--- config.mk ---
export PLATFORM = asap7
export DESIGN_NAME = collision_scheduler
export DESIGN_NICKNAME = d
export VERILOG_FILES = /design/src/rtl/collision_pkg.sv /design/src/rtl/collision_rr_arbiter.sv /design/src/rtl/collision_scheduler.sv
export SDC_FILE = /design/constraint.sdc
export NUM_CORES = 1
export LEC_CHECK = 0
export BUFFER_PORTS_ARGS = -buffer_cell BUFx4_ASAP7_75t_R
export CAP_MARGIN = 20
export CORE_ASPECT_RATIO = 1.1
export CORE_UTILIZATION = 59
export CORNER = BC
export DETAILED_ROUTE_END_ITERATION = 16
export GPL_TIMING_DRIVEN = 0
export PLACE_DENSITY = 0.94
export SLEW_MARGIN = 20
export SYNTH_ARGS = -nofsm -noshare
export SYNTH_HDL_FRONTEND = slang
export SYNTH_HIERARCHICAL = 1
export SYNTH_MINIMUM_KEEP_SIZE = 0
export SYNTH_SLANG_ARGS = --single-unit
export TNS_END_PERCENT = 5
--- constraint.sdc ---
# times in ps, capacitances in fF
create_clock -name clock -period 590 [get_ports clock]
set_input_delay 177 -clock clock [delete_from_list [all_inputs] [get_ports clock]]
set_output_delay 177 -clock clock [all_outputs]
set_load 1 [all_outputs]
--- src/rtl/collision_pkg.sv ---
// Shared definitions for the map-collision scheduler.
// Holds the requester ids, the scheduler state encoding and the default
// map geometry used by the scheduler and its round-robin arbiter.
package collision_pkg;

    // Requester ids; they also index req/done/blocked bits.
    localparam logic [1:0] ID_CHAR = 2'd0;
    localparam logic [1:0] ID_E1   = 2'd1;
    localparam logic [1:0] ID_E2   = 2'd2;

    // Default map geometry (pixels; tiles are 2**TILE_SHIFT pixels square).
    localparam int MAP_W      = 320;
    localparam int MAP_H      = 240;
    localparam int TILE_SHIFT = 4;
    localparam int MAP_COLS   = MAP_W >> TILE_SHIFT;

    typedef enum logic [1:0] {
        IDLE = 2'd0,
        READ = 2'd1,
        WAIT = 2'd2,
        DONE = 2'd3
    } state_t;

endpackage

--- src/rtl/collision_rr_arbiter.sv ---
// Three-way round-robin arbiter for the collision scheduler.
// Ports:
//   clock, reset  : system clock, synchronous active-high reset
//   req[2:0]      : request levels, bit i = requester id i
//   enable        : win_valid can only rise while enable is high
//   advance       : one-cycle strobe, moves the pointer past advance_id
//   advance_id    : id of the requester that just finished
//   win_id        : highest-priority requesting id (pointer first)
//   win_valid     : enable and at least one request present
module collision_rr_arbiter
    import collision_pkg::*;
(
    input  logic       clock,
    input  logic       reset,
    input  logic [2:0] req,
    input  logic       enable,
    input  logic       advance,
    input  logic [1:0] advance_id,
    output logic [1:0] win_id,
    output logic       win_valid
);

    logic [1:0] ptr_q;
    logic [1:0] cand1;
    logic [1:0] cand2;

    function automatic logic [1:0] next_id(input logic [1:0] id);
        return (id == ID_E2) ? ID_CHAR : id + 2'd1;
    endfunction

    always_comb begin
        cand1     = next_id(ptr_q);
        cand2     = next_id(cand1);
        win_valid = enable && (|req);
        if (req[ptr_q])
            win_id = ptr_q;
        else if (req[cand1])
            win_id = cand1;
        else
            win_id = cand2;
    end

    always_ff @(posedge clock) begin
        if (reset)
            ptr_q <= ID_CHAR;
        else if (advance)
            ptr_q <= next_id(advance_id);
    end

endmodule

--- src/rtl/collision_scheduler.sv ---
// Time-multiplexes the single-port map level memory between the player
// character (id 0) and two enemies (ids 1, 2). A granted mover has the map
// tile under each of its four sprite corners read in turn; any solid tile or
// out-of-map corner ends the check early with a blocked result.
// Ports:
//   clock, reset  : system clock, synchronous active-high reset
//   c_c_enable    : allows new grants when high
//   req[2:0]      : per-requester request level
//   req_x, req_y  : proposed sprite position, slice i = requester i
//   mem_addr      : map memory read address (holds outside READ)
//   mem_rd        : map memory read strobe
//   mem_data      : tile code, valid the cycle after mem_rd
//   done[2:0]     : one-cycle completion pulse per requester
//   blocked[2:0]  : collision result per requester, updated with done
//   busy          : high whenever a check is in progress
module collision_scheduler
    import collision_pkg::*;
#(
    parameter int X_W        = 9,
    parameter int Y_W        = 8,
    parameter int MAP_W      = collision_pkg::MAP_W,
    parameter int MAP_H      = collision_pkg::MAP_H,
    parameter int TILE_SHIFT = collision_pkg::TILE_SHIFT,
    parameter int SPRITE_S   = 16,
    parameter int MAP_D_W    = 2,
    parameter int ADDR_W     = 9
) (
    input  logic                 clock,
    input  logic                 reset,
    input  logic                 c_c_enable,
    input  logic [2:0]           req,
    input  logic [3*X_W-1:0]     req_x,
    input  logic [3*Y_W-1:0]     req_y,
    output logic [ADDR_W-1:0]    mem_addr,
    output logic                 mem_rd,
    input  logic [MAP_D_W-1:0]   mem_data,
    output logic [2:0]           done,
    output logic [2:0]           blocked,
    output logic                 busy
);

    localparam int COLS = MAP_W >> TILE_SHIFT;
    // One extra bit so the far-corner sum can never wrap back into the map.
    localparam int CX_W = X_W + 1;
    localparam int CY_W = Y_W + 1;

    state_t              state_q;
    state_t              state_d;
    logic [1:0]          k_q;
    logic [1:0]          win_q;
    logic [1:0]          arb_id;
    logic                arb_valid;
    logic [X_W-1:0]      x_q;
    logic [Y_W-1:0]      y_q;
    logic [CX_W-1:0]     cx;
    logic [CY_W-1:0]     cy;
    logic                oob;
    logic [ADDR_W-1:0]   corner_addr;
    logic [ADDR_W-1:0]   addr_hold_q;
    logic [2:0]          blocked_q;
    logic                grant;
    logic                step;
    logic                finish;
    logic                finish_blk;
    logic                advance;

    collision_rr_arbiter u_arb (
        .clock      (clock),
        .reset      (reset),
        .req        (req),
        .enable     (c_c_enable),
        .advance    (advance),
        .advance_id (win_q),
        .win_id     (arb_id),
        .win_valid  (arb_valid)
    );

    // Corner k: bit 0 selects the right edge, bit 1 the bottom edge.
    always_comb begin
        cx          = {1'b0, x_q} + (k_q[0] ? CX_W'(SPRITE_S - 1) : '0);
        cy          = {1'b0, y_q} + (k_q[1] ? CY_W'(SPRITE_S - 1) : '0);
        oob         = (cx >= CX_W'(MAP_W)) || (cy >= CY_W'(MAP_H));
        corner_addr = ADDR_W'(32'(cy >> TILE_SHIFT) * COLS + 32'(cx >> TILE_SHIFT));
    end

    always_comb begin
        state_d    = state_q;
        grant      = 1'b0;
        step       = 1'b0;
        finish     = 1'b0;
        finish_blk = 1'b0;
        advance    = 1'b0;
        case (state_q)
            IDLE: begin
                if (arb_valid) begin
                    grant   = 1'b1;
                    state_d = READ;
                end
            end
            READ: begin
                if (oob) begin
                    finish     = 1'b1;
                    finish_blk = 1'b1;
                    state_d    = DONE;
                end else begin
                    state_d = WAIT;
                end
            end
            WAIT: begin
                if (mem_data != '0) begin
                    finish     = 1'b1;
                    finish_blk = 1'b1;
                    state_d    = DONE;
                end else if (k_q == 2'd3) begin
                    finish  = 1'b1;
                    state_d = DONE;
                end else begin
                    step    = 1'b1;
                    state_d = READ;
                end
            end
            DONE: begin
                advance = 1'b1;
                state_d = IDLE;
            end
            default: state_d = IDLE;
        endcase
    end

    assign mem_rd   = (state_q == READ) && !oob;
    assign mem_addr = mem_rd ? corner_addr : addr_hold_q;
    assign done     = (state_q == DONE) ? (3'b001 << win_q) : 3'b000;
    assign blocked  = blocked_q;
    assign busy     = (state_q != IDLE);

    always_ff @(posedge clock) begin
        if (reset) begin
            state_q     <= IDLE;
            k_q         <= '0;
            blocked_q   <= '0;
            addr_hold_q <= '0;
        end else begin
            state_q <= state_d;
            if (grant)
                k_q <= '0;
            else if (step)
                k_q <= k_q + 2'd1;
            if (mem_rd)
                addr_hold_q <= corner_addr;
            // Result lands on the edge into DONE so blocked lines up with done.
            if (finish)
                blocked_q[win_q] <= finish_blk;
        end
    end

    // Winner and coordinates are captured at grant; later req_x/req_y
    // changes cannot disturb the check in flight.
    always_ff @(posedge clock) begin
        if (grant) begin
            win_q <= arb_id;
            x_q   <= req_x[arb_id*X_W +: X_W];
            y_q   <= req_y[arb_id*Y_W +: Y_W];
        end
    end

endmodule

==> summary.txt, run 1 <==
Status
  – Run status: complete, no violations

Floorplan
  – Die height: 10.4 µm
  – I/O Pins: 76
  – Die ar.: 99.7 µm²
  – Chip Width: 9.61 µm
  – Std cell rows: 30
  – Core area: around 60 µm²
  – Initial core utilization: 61.5%

Setup path
  – Arrival time worst endpoint: 336 ps
  – Worst-path maximum fanout: 7
  – Worst EP required: 413 ps
  – CP endpoint kind: output pin
  – Critical path's slowest cell: DFFHQNx1
  – CP Cell Sequence: BUFx6f > OR3x1 > OR3x2 > AND2x2 > OA211x2 > FAx1 > FAx1 > XNOR2x2 > XNOR2x2 > OA21x2 > BUFx4
  – Startpoint types: flop
  – Worst path buffer plus inverter count: 2
  – Delay-heaviest family, CP: simple AND/OR/NAND/NOR gates
  – Crit Path Category: reg -> out
  – Crit-path max cell delay: 42 ps
  – R2R Setup Slk: 309 ps

STA
  – Clk_skew: 4.24 ps
  – Total negative slack: 0 ps
  – RSZ-0062 raised after global routing: no
  – Crit share post-route: 87.0%
  – Final setup viols: 0
  – Fmax: 1950 MHz
  – Tmin final: 513 ps
  – Fin. max-slew vios: 0
  – Max_slew headroom: 85.6%
  – Setup slack after layout: 76.9 ps
  – Least-Margin Pin Slew: 45.9 ps
  – Final Hold Viols: 0

Logic synthesis
  – Ys async rst share: 0%
  – Sequential area share after synthesis: 28.7%
  – Post-synth net total: 376
  – Unique cell type count in the Yosys netlist: 38
  – Synth Warn #: 33
  – Synth Instances: 315
  – Top FF cell, synth: DFFHQNx1
  – #FFs+latches synth: 37
  – Mapped cell area: about 38 µm²
  – Avg Inst Size Synth: 0.119 µm²

Power and ir drop
  – Pwr dens: roughly 9500 nW/µm²
  – P_leak: 31.0 nW
  – Worst VDD drop: roughly 0.0022 V

Routing
  – Avg WL per Cell: 1.66 µm
  – DR vias/cell: ~6.7
  – DR WL M3: 371 µm
  – Vias: 3,047
  – Overall routed net length: about 760 µm
  – Top layer reached by signal wires: M5
  – DRC errors left: 0
  – DR pass1 iterations: 5
  – Final ANT Viol Nets: 0
  – WL M4: 105 µm
  – Initial drt markers: 89
  – Routed M2 length: 244 µm

Placed design
  – RePlAce Congestion: 0.550
  – Pre-CTS WS: 123 ps
  – DP HPWL: 645 µm
  – Input/output buffers: 75

Clocking
  – Clk pin slew, worst setup/hold paths: 29 ps
  – CTS resizes: 0
  – CTS tree: done
  – Clock buffer depth: 2
  – Worst-skew pair later-pin latency: 40 ps
  – Post-CTS Setup Bufs: 0
  – Cts bufs inserted: 5
  – CTS sink count: 37
  – Post-CTS Hold Buffers: 0
  – H-tree depth: 2
  – Clock root cell: BUFx2

Global route
  – First-pass GRT wire length: approximately 1.3 mm
  – Vias in the first global route: a little under 3,000
  – Largest net degree at the start of global routing: 13
  – Gr ovfl total: 0
  – GR Util All Layers: 9.75%

Layout
  – Share of layout cells above drive strength 1: about 54%
  – Fill cells: 292
  – Total inserted antenna cells: 0
  – Total Nets Final: 458
  – Area growth syn-to-layout: 27.2%

Flow run
  – Max Cap Violations: 0

Min path
  – Min-Delay Path Class: reg -> reg
==> worst paths after layout <==
path / start / to / depth (start not counted)
min: addr_hold_q[7] / addr_hold_q[7] / 2
max reg2reg: k_q[0] / addr_hold_q[5] / 10
min reg2reg: addr_hold_q[7] / addr_hold_q[7] / 2
max: k_q[0] / mem_addr[5] / 11
==> registers in the layout, indices dropped and copies added (netlist names) <==
signal,cells
state_q,2
y_q,8
addr_hold_q,9
x_q,9
blocked,3
win_q,2
k_q,2
u_arb/ptr_q,2
==> logic make-up after synthesis <==
group	count (synthesis)	share of synthesized area [%]
xor+xnor	9	3.87
fa+ha+maj	5	2.13
compound gates	103	31.6
buf+inv	58	8.72
simple gates	103	25.0
flops	37	28.7
==> synth_stat cells (2+ instances only) <==
cell	n	area share, %
AO221x1	17	6.6
NAND2x1	12	2.8
BUFx3	4	0.93
BUFx2	13	2.5
AOI21x1	9	2.8
NOR2x1	5	1.2
OR2x2	8	1.9
AND4x1	2	0.54
FAx1	2	1.1
OAI21x1	7	2.2
AND3x1	6	1.4
AND4x2	5	1.5
OA31x2	3	1.7
OR3x2	3	0.81
MAJx2	3	1.0
AND3x2	3	0.81
AOI211x1	2	0.93
OA211x2	4	1.2
OR3x1	15	3.5
XNOR2x2	8	3.4
DFFHQNx1	37	29
OR4x1	2	0.54
AND2x2	40	9.3
AO21x1	26	6.0
INVx1	37	4.3
OA21x2	30	8.1
==> cell type report <==
class / count / area (µm²) / area share [%]
clock inverter: 1 / 0.102 / 0.213
multi-input combinational: 220 / 23.6 / 49.2
tap: 60 / 1.75 / 3.66
clock buffer: 7 / 0.714 / 1.49
buffer: 18 / 1.44 / 3.02
sequential: 37 / 10.8 / 22.5
timing repair buffer: 75 / 7.65 / 16.0
inverter: 40 / 1.84 / 3.84
==> placed cells by master, fill, tap and decap left out, types with 2 or more instances in the layout <==
cell	n
OA21x2	30
BUFx3	4
MAJx2	3
OAI21x1	7
AO221x1	17
DFFHQNx1	37
NAND2x1	12
BUFx4	75
AND2x2	40
AND3x1	6
OR3x1	15
BUFx2	18
AND4x1	2
AOI211x1	2
AOI21x1	9
OA211x2	4
OR2x2	8
OA31x2	3
AND4x2	5
AO21x1	26
XNOR2x2	8
OR3x2	3
OR4x1	2
AND3x2	3
FAx1	2
NOR2x1	5
INVx1	37
==> through the flow <==
| stage | std cells | hold WS [ps] | power [W] | utilization [%] | instance area [µm²] |
|---|---|---|---|---|---|
| after floorplan | 315 | 44.3 | 0.000344 | - | 37.6 |
| after global placement | 450 | 45.3 | 0.000391 | 76.8 | 47.0 |
| after detailed placement | 450 | 45.7 | 0.000394 | 76.8 | 47.0 |
| after CTS | 458 | 46.7 | 0.000453 | 78.1 | 47.9 |
| after global routing | 458 | 48.1 | 0.000466 | 78.1 | 47.9 |
| final | 458 | 46.7 | 0.000453 | 78.1 | 47.9 |
==> layer usage <==
layer  global-route usage, %  up-vias
M1                         -     1248
M2                      18.9     1570
M4                      5.70       37
M3                      19.5      192
M5                      3.74        0
M6                         0        0
M7                         0        -
==> tightest hold or removal path, cell delays in order (launching register included) <==
cell and delay [ps]:
DFFHQNx1 39, NAND2x1 8, AND4x2 14
==> power by group <==
part | internal (W) | switching, W
logic | 0.000134 | 0.000107
clock network | 0.0000284 | 0.0000338
registers | 0.000132 | 0.0000170
(Power assumes the default switching activity.)
==> run 2: changes to the inputs <==
- CORE_UTILIZATION: 59 -> 49
- PLACE_DENSITY: 0.94 -> 0.84
- SLEW_MARGIN: 20 -> 30
- clock period: 590 -> 440 ps (I/O delays scaled with it)
==> run 2 against run 1 <==
Wire length up 0.79%. Via count down 0.59%. Critical path depth down 1. Sequential power up 34%. Largest cell class unchanged.
==> summary.txt, run 2 (synthesized netlist as in run 1, its figures left out) <==
Setup path
  – Startpoint types: flop
  – CP endpoint kind: output pin
  – Worst EP required: approximately 310 ps
  – Arrival time worst endpoint: 307 ps
  – Worst-path maximum fanout: 3
  – Crit Path Category: reg -> out
  – Worst reg2reg path depth: 9

Global route
  – First-pass GRT wire length: 1.27 mm
  – Gr ovfl total: 0
  – Vias in the first global route: 2,931
  – GR Util All Layers: 8.24%
  – Largest net degree at the start of global routing: 12

Layout
  – Commonest non-fill, non-tap cells in the layout: 74 x BUFx4, 39 x AND2x2, 37 x INVx1, 37 x DFFHQNx1, 30 x OA21x2
  – Cell area after layout: between 40 and 50 µm²
  – Area growth syn-to-layout: 29.0%
  – Biggest regs: addr_hold_q (9), x_q (9), y_q (8)
  – Total Nets Final: 462
  – Total inserted antenna cells: 0
  – Share of layout cells above drive strength 1: between 50% and 60%
  – Commonest non-fill, non-tap cell in the layout: BUFx4

Placed design
  – Input/output buffers: 75
  – Area after DPL: 47.2 µm²
  – DP HPWL: 631 µm
  – Pre-CTS WS: about 19 ps
  – RePlAce Congestion: approximately 0.57

Routing
  – DR WL M3: 358 µm
  – Vias: 3,029
  – DR pass1 iterations: 4
  – WL M4: between 100 and 150 µm
  – Initial drt markers: 63
  – DRC errors left: 0
  – Routed M2 length: 279 µm
  – Final ANT Viol Nets: 0
  – Overall routed net length: 767 µm
  – DR vias/cell: 6.47
  – Avg WL per Cell: 1.64 µm

STA
  – Fin. max-slew vios: 0
  – Setup slack after layout: 1.02 ps
  – Hold Slack: 46.6 ps
  – Final setup viols: 0
  – Fmax: 2280 MHz
  – Final Hold Viols: 0
  – RSZ-0062 raised after global routing: yes
  – Least-Margin Pin Slew: 48.5 ps
  – Crit share post-route: 99.8%
  – Clk_skew: 3.21 ps
  – Total negative slack: 0 ps
  – Tmin final: 439 ps
  – Max_slew headroom: about 85%

Power and ir drop
  – Worst VDD drop: 0.00285 V
  – Sequential Power Share: roughly a third
  – P_leak: 31.6 nW
  – Clock share of power: between 15 and 20%
  – Combinational Power Share: between 50% and 60%
  – Pwr dens: 12,800 nW/µm²
  – Sw power: 0.000209 W
  – Switching part of the total power: 33.6%
  – P_int: slightly above 0.0004 W

Floorplan
  – Chip Width: 10.4 µm
  – Die ar.: roughly 120 µm²
  – Die height: between 10 and 15 µm
  – Core area: 74.1 µm²
  – Std cell rows: 33
  – Initial core utilization: 50.8%
  – I/O Pins: 76

Clocking
  – CTS tree: done
  – Clock buffer depth: 2
  – Clk pin slew, worst setup/hold paths: about 25 ps
  – H-tree depth: 2
  – Clock root cell: BUFx2
  – Cts bufs inserted: 5
  – CTS sink count: 37
  – Worst-skew pair later-pin latency: 39 ps

Status
  – Run status: complete, no violations

Min path
  – Min-Delay Path Class: reg -> reg
  – WHS Path Cells: 2

Flow run
  – Max Cap Violations: 0
[run 2: path summary, 6_finish.rpt]
check / from / endpoint / slack, ps
worst max-delay path: x_q[4] / mem_addr[5] / 1
worst min-delay path: addr_hold_q[7] / addr_hold_q[7] / 47
worst max register to register: x_q[4] / addr_hold_q[5] / 180
worst min register to register: addr_hold_q[7] / addr_hold_q[7] / 47
[run 2: layout make-up]
| type | count | area [µm²] |
|---|---|---|
| fill | 399 | 25.5 |
| multi-input combinational | 220 | 23.6 |
| sequential | 37 | 10.8 |
| timing repair buffer | 80 | 8.14 |
| tap | 66 | 1.92 |
| inverter | 40 | 1.84 |
| buffer | 17 | 1.30 |
| clock buffer | 8 | 0.948 |
[run 2: metal layers]
| layer | global-route usage, % | vias to the layer above | part of all wire [%] |
|---|---|---|---|
| M1 | - | 1258 | - |
| M2 | 16.1 | 1568 | 36 |
| M4 | 5.09 | 30 | 13 |
| M5 | 2.78 | 0 | 3.3 |
| M6 | 0 | 0 | 0 |
| M7 | 0 | - | 0 |
| M3 | 16.3 | 173 | 47 |
[run 2: worst max-delay path, cell delays in order, from the launching register on]
cell and delay (ps):
DFFHQNx1 47, OR3x1 26, OR3x2 27, AND2x4 16, OA211x2 27, FAx1 25, FAx1 22, XNOR2x2 25
XNOR2x2 25, OA21x2 18, BUFx6f 12
[run 2: power groups by stage]
stage | combinational [W] | sequential (W) | clock (W)
2_1_floorplan | 0.000258 | 0.000203 | 0
3_3_place_gp | 0.000318 | 0.000205 | 0
3_5_place_dp | 0.000321 | 0.000205 | 0
4_1_cts | 0.000326 | 0.000200 | 0.0000957
5_1_grt | 0.000341 | 0.000202 | 0.0000990
6_report | 0.000328 | 0.000200 | 0.0000948
[run 2: timing repair]
item / CTS / global route
gates cloned: 0 / 0
pin swaps: 7 / 7
setup buffers: 4 / 1
resized for setup: 3 / 0
hold buffers: 0 / 0
setup endpoints to repair: 3 / 3
[run 2: metrics by stage]
step	utilization, %	instances	total power [W]
after floorplan	-	315	0.000461
after global placement	63.7	456	0.000523
after detailed placement	63.7	456	0.000527
after CTS	65.6	468	0.000622
after global routing	65.5	468	0.000641
final	65.5	468	0.000622
==> run 3: changes to the inputs <==
- SETUP_SLACK_MARGIN: not set -> 50.0
- SYNTH_HIERARCHICAL: 1 -> not set
- SYNTH_MINIMUM_KEEP_SIZE: 0 -> not set
==> run 3 against run 2 <==
The run now ends with negative setup slack unresolved. Final area rose by 4.8%. Non-clock buffer count rose by 17. Clock skew rose by 1.0 ps. Register-to-register slack got worse by 13 ps. Die area rose by 0.70%. Setup slack got worse by 2.4 ps. Wire length fell by 2.3%. Sequential cell count did not move. Sequential share of layout area fell by 1.0 points. Synthesized cell count rose by 1.3%. Critical endpoint is now mem_addr[6]. Largest power group unchanged.
==> summary.txt, run 3 <==
STA
  – Max_slew headroom: between 70% and 80%
  – Fmax: between 2000 and 2500 MHz
  – Least-Margin Pin Slew: about 66 ps
  – Tmin final: 441 ps
  – Hold Slack: 42.2 ps
  – Final Hold Viols: 0
  – Clk_skew: 4.20 ps
  – Total negative slack: -1.42 ps
  – Final setup viols: 1
  – Setup slack after layout: -1.42 ps
  – RSZ-0062 raised after global routing: yes
  – Fin. max-slew vios: 0
  – Crit share post-route: 100%

Logic synthesis
  – #FFs+latches synth: 37
  – Synth Warn #: 1
  – Sequential area share after synthesis: approximately 28%
  – Top FF cell, synth: DFFHQNx1
  – Post-synth net total: 380
  – Ys async rst share: 0%
  – Synth cell count leaders: 58 x AO21x1, 50 x AND2x2, 37 x DFFHQNx1
  – Synth Instances: around 320
  – Synth area leaders: DFFHQNx1 28%, AO21x1 13%, AND2x2 12%
  – Mapped cell area: 38.0 µm²
  – Area leader, netlist: DFFHQNx1
  – Unique cell type count in the Yosys netlist: 33
  – Most common cell in the synthesized netlist: AO21x1
  – Post-synth top area share: about 28%
  – Avg Inst Size Synth: 0.119 µm²

Placed design
  – RePlAce Congestion: 0.551
  – Cells after DPL: between 400 and 500
  – DP HPWL: 608 µm
  – Input/output buffers: 74

Setup path
  – Delay-heaviest family, CP: simple AND/OR/NAND/NOR gates
  – Startpoint types: flop
  – Worst-path maximum fanout: 3
  – Critical path's slowest cell: DFFHQNx1
  – Worst path buffer plus inverter count: 1
  – Crit Path Category: reg -> out
  – Arrival time worst endpoint: 309 ps
  – Crit-path max cell delay: 42 ps
  – Worst EP required: 308 ps
  – CP endpoint kind: output pin
  – CP Cell Sequence: AND4x2 > OR4x1 > OR3x2 > AND2x4 > FAx1 > OR2x2 > AO31x2 > OA211x2 > XOR2x2 > OA21x2 > BUFx6f

Floorplan
  – Initial core utilization: about half
  – Core area: approximately 74 µm²
  – Std cell rows: 33
  – I/O Pins: between 70 and 80
  – Die height: 11.2 µm
  – Die ar.: between 100 and 150 µm²
  – Chip Width: 10.4 µm

Clocking
  – H-tree depth: 2
  – CTS tree: done
  – Worst-skew pair later-pin latency: 41 ps
  – CTS sink count: 37
  – Clk pin slew, worst setup/hold paths: 29 ps
  – Clock root cell: BUFx2
  – Clock buffer depth: 2
  – Cts bufs inserted: 5

Routing
  – Vias: 3,015
  – Avg WL per Cell: 1.54 µm
  – DR vias/cell: between 6 and 7
  – Overall routed net length: 749 µm
  – DR pass1 iterations: 4
  – Final ANT Viol Nets: 0
  – DRC errors left: 0
  – Initial drt markers: around 60

Layout
  – Commonest non-fill, non-tap cell in the layout: BUFx4
  – Fill cells: 393
  – Commonest non-fill, non-tap cells in the layout: 66 x BUFx4, 58 x AO21x1, 46 x AND2x2
  – Total Nets Final: 481
  – Non-filler cells, final: 487
  – Total inserted antenna cells: 0
  – Biggest regs: addr_hold_q (9), x_q (9), y_q (8)
  – Share of layout cells above drive strength 1: between 50 and 60%
  – Area growth syn-to-layout: 34.1%

Global route
  – GR Util All Layers: 7.93%
  – First-pass GRT wire length: 1.23 mm
  – Largest net degree at the start of global routing: 13
  – Vias in the first global route: 2,997
  – Gr ovfl total: 0

Power and ir drop
  – Pwr dens: 11,300 nW/µm²
  – Worst VDD drop: 0.00257 V
  – P_leak: 35.6 nW

Status
  – Run status: finished with violations
  – Violated checks: negative setup slack

Min path
  – Min-Delay Path Class: reg -> reg

Flow run
  – Max Cap Violations: 0
==> run 3: per-stage QoR <==
step	total power [W]	util [%]	setup slack, ps	cell area, µm²
floorplan	0.000399	-	41.3	38.0
global placement	0.000452	64.1	15.2	47.5
detailed placement	0.000455	64.1	14.2	47.5
CTS	0.000570	67.4	-4.25	49.9
global route	0.000592	68.7	-9.25	50.9
finish	0.000575	68.7	-1.42	50.9
==> run 3: layout make-up <==
type / instances / area (µm²) / share of cell area, %
Multi-Input combinational cell: 245 / 24.9 / 48.9
Sequential cell: 37 / 10.8 / 21.2
Timing Repair Buffer: 94 / 9.68 / 19.0
Tap cell: 66 / 1.92 / 3.78
Buffer: 20 / 1.82 / 3.58
Clock buffer: 7 / 0.919 / 1.80
Inverter: 17 / 0.773 / 1.52
Clock inverter: 1 / 0.0729 / 0.143
==> run 3: routing by layer <==
metal | wire [µm] | vias to the layer above | part of all wire [%] | global-route usage (%)
M7 | 0 | - | 0 | 0
M6 | 0 | 0 | 0 | 0
M3 | 374 | 158 | 50 | 16.4
M5 | 48 | 0 | 6.4 | 3.84
M4 | 70 | 46 | 9.3 | 3.15
M2 | 255 | 1531 | 34 | 15.3
M1 | - | 1280 | - | -
==> run 3: what timing repair did <==
action | 4_1_cts | 5_1_grt
setup buffers | 10 | 10
resized for setup | 18 | 5
hold buffers | 0 | 0
pin swaps | 19 | 18
endpoints found under the setup margin | 9 | 9
hold endpoints to repair | 0 | 0
==> run 3: logic make-up (layout without fill, tap and decap cells) <==
family | Yosys count | count (layout) | synth area share, %
compound gates | 102 | 102 | 28.2
simple gates | 129 | 129 | 30.8
flops | 37 | 37 | 28.4
buf+inv | 37 | 139 | 6.65
fa+ha+maj | 5 | 5 | 2.11
xor+xnor | 9 | 9 | 3.88
==> run 3: where the power goes <==
part	internal [W]	leakage [nW]	switching (W)	total (W)
clock network	0.0000522	0.810	0.0000461	0.0000983
registers	0.000169	5.97	0.0000203	0.000189
logic	0.000166	28.8	0.000121	0.000287
==> run 3: path summary, 6_finish.rpt <==
kind / from / end / slack (ps) / cells after the start
hold / removal: blocked[0] / blocked[0] / 42 / 1
hold reg to reg: blocked[0] / blocked[0] / 42 / 1
setup / recovery: x_q[0] / mem_addr[6] / -1 / 11
setup reg to reg: x_q[0] / addr_hold_q[5] / 168 / 11
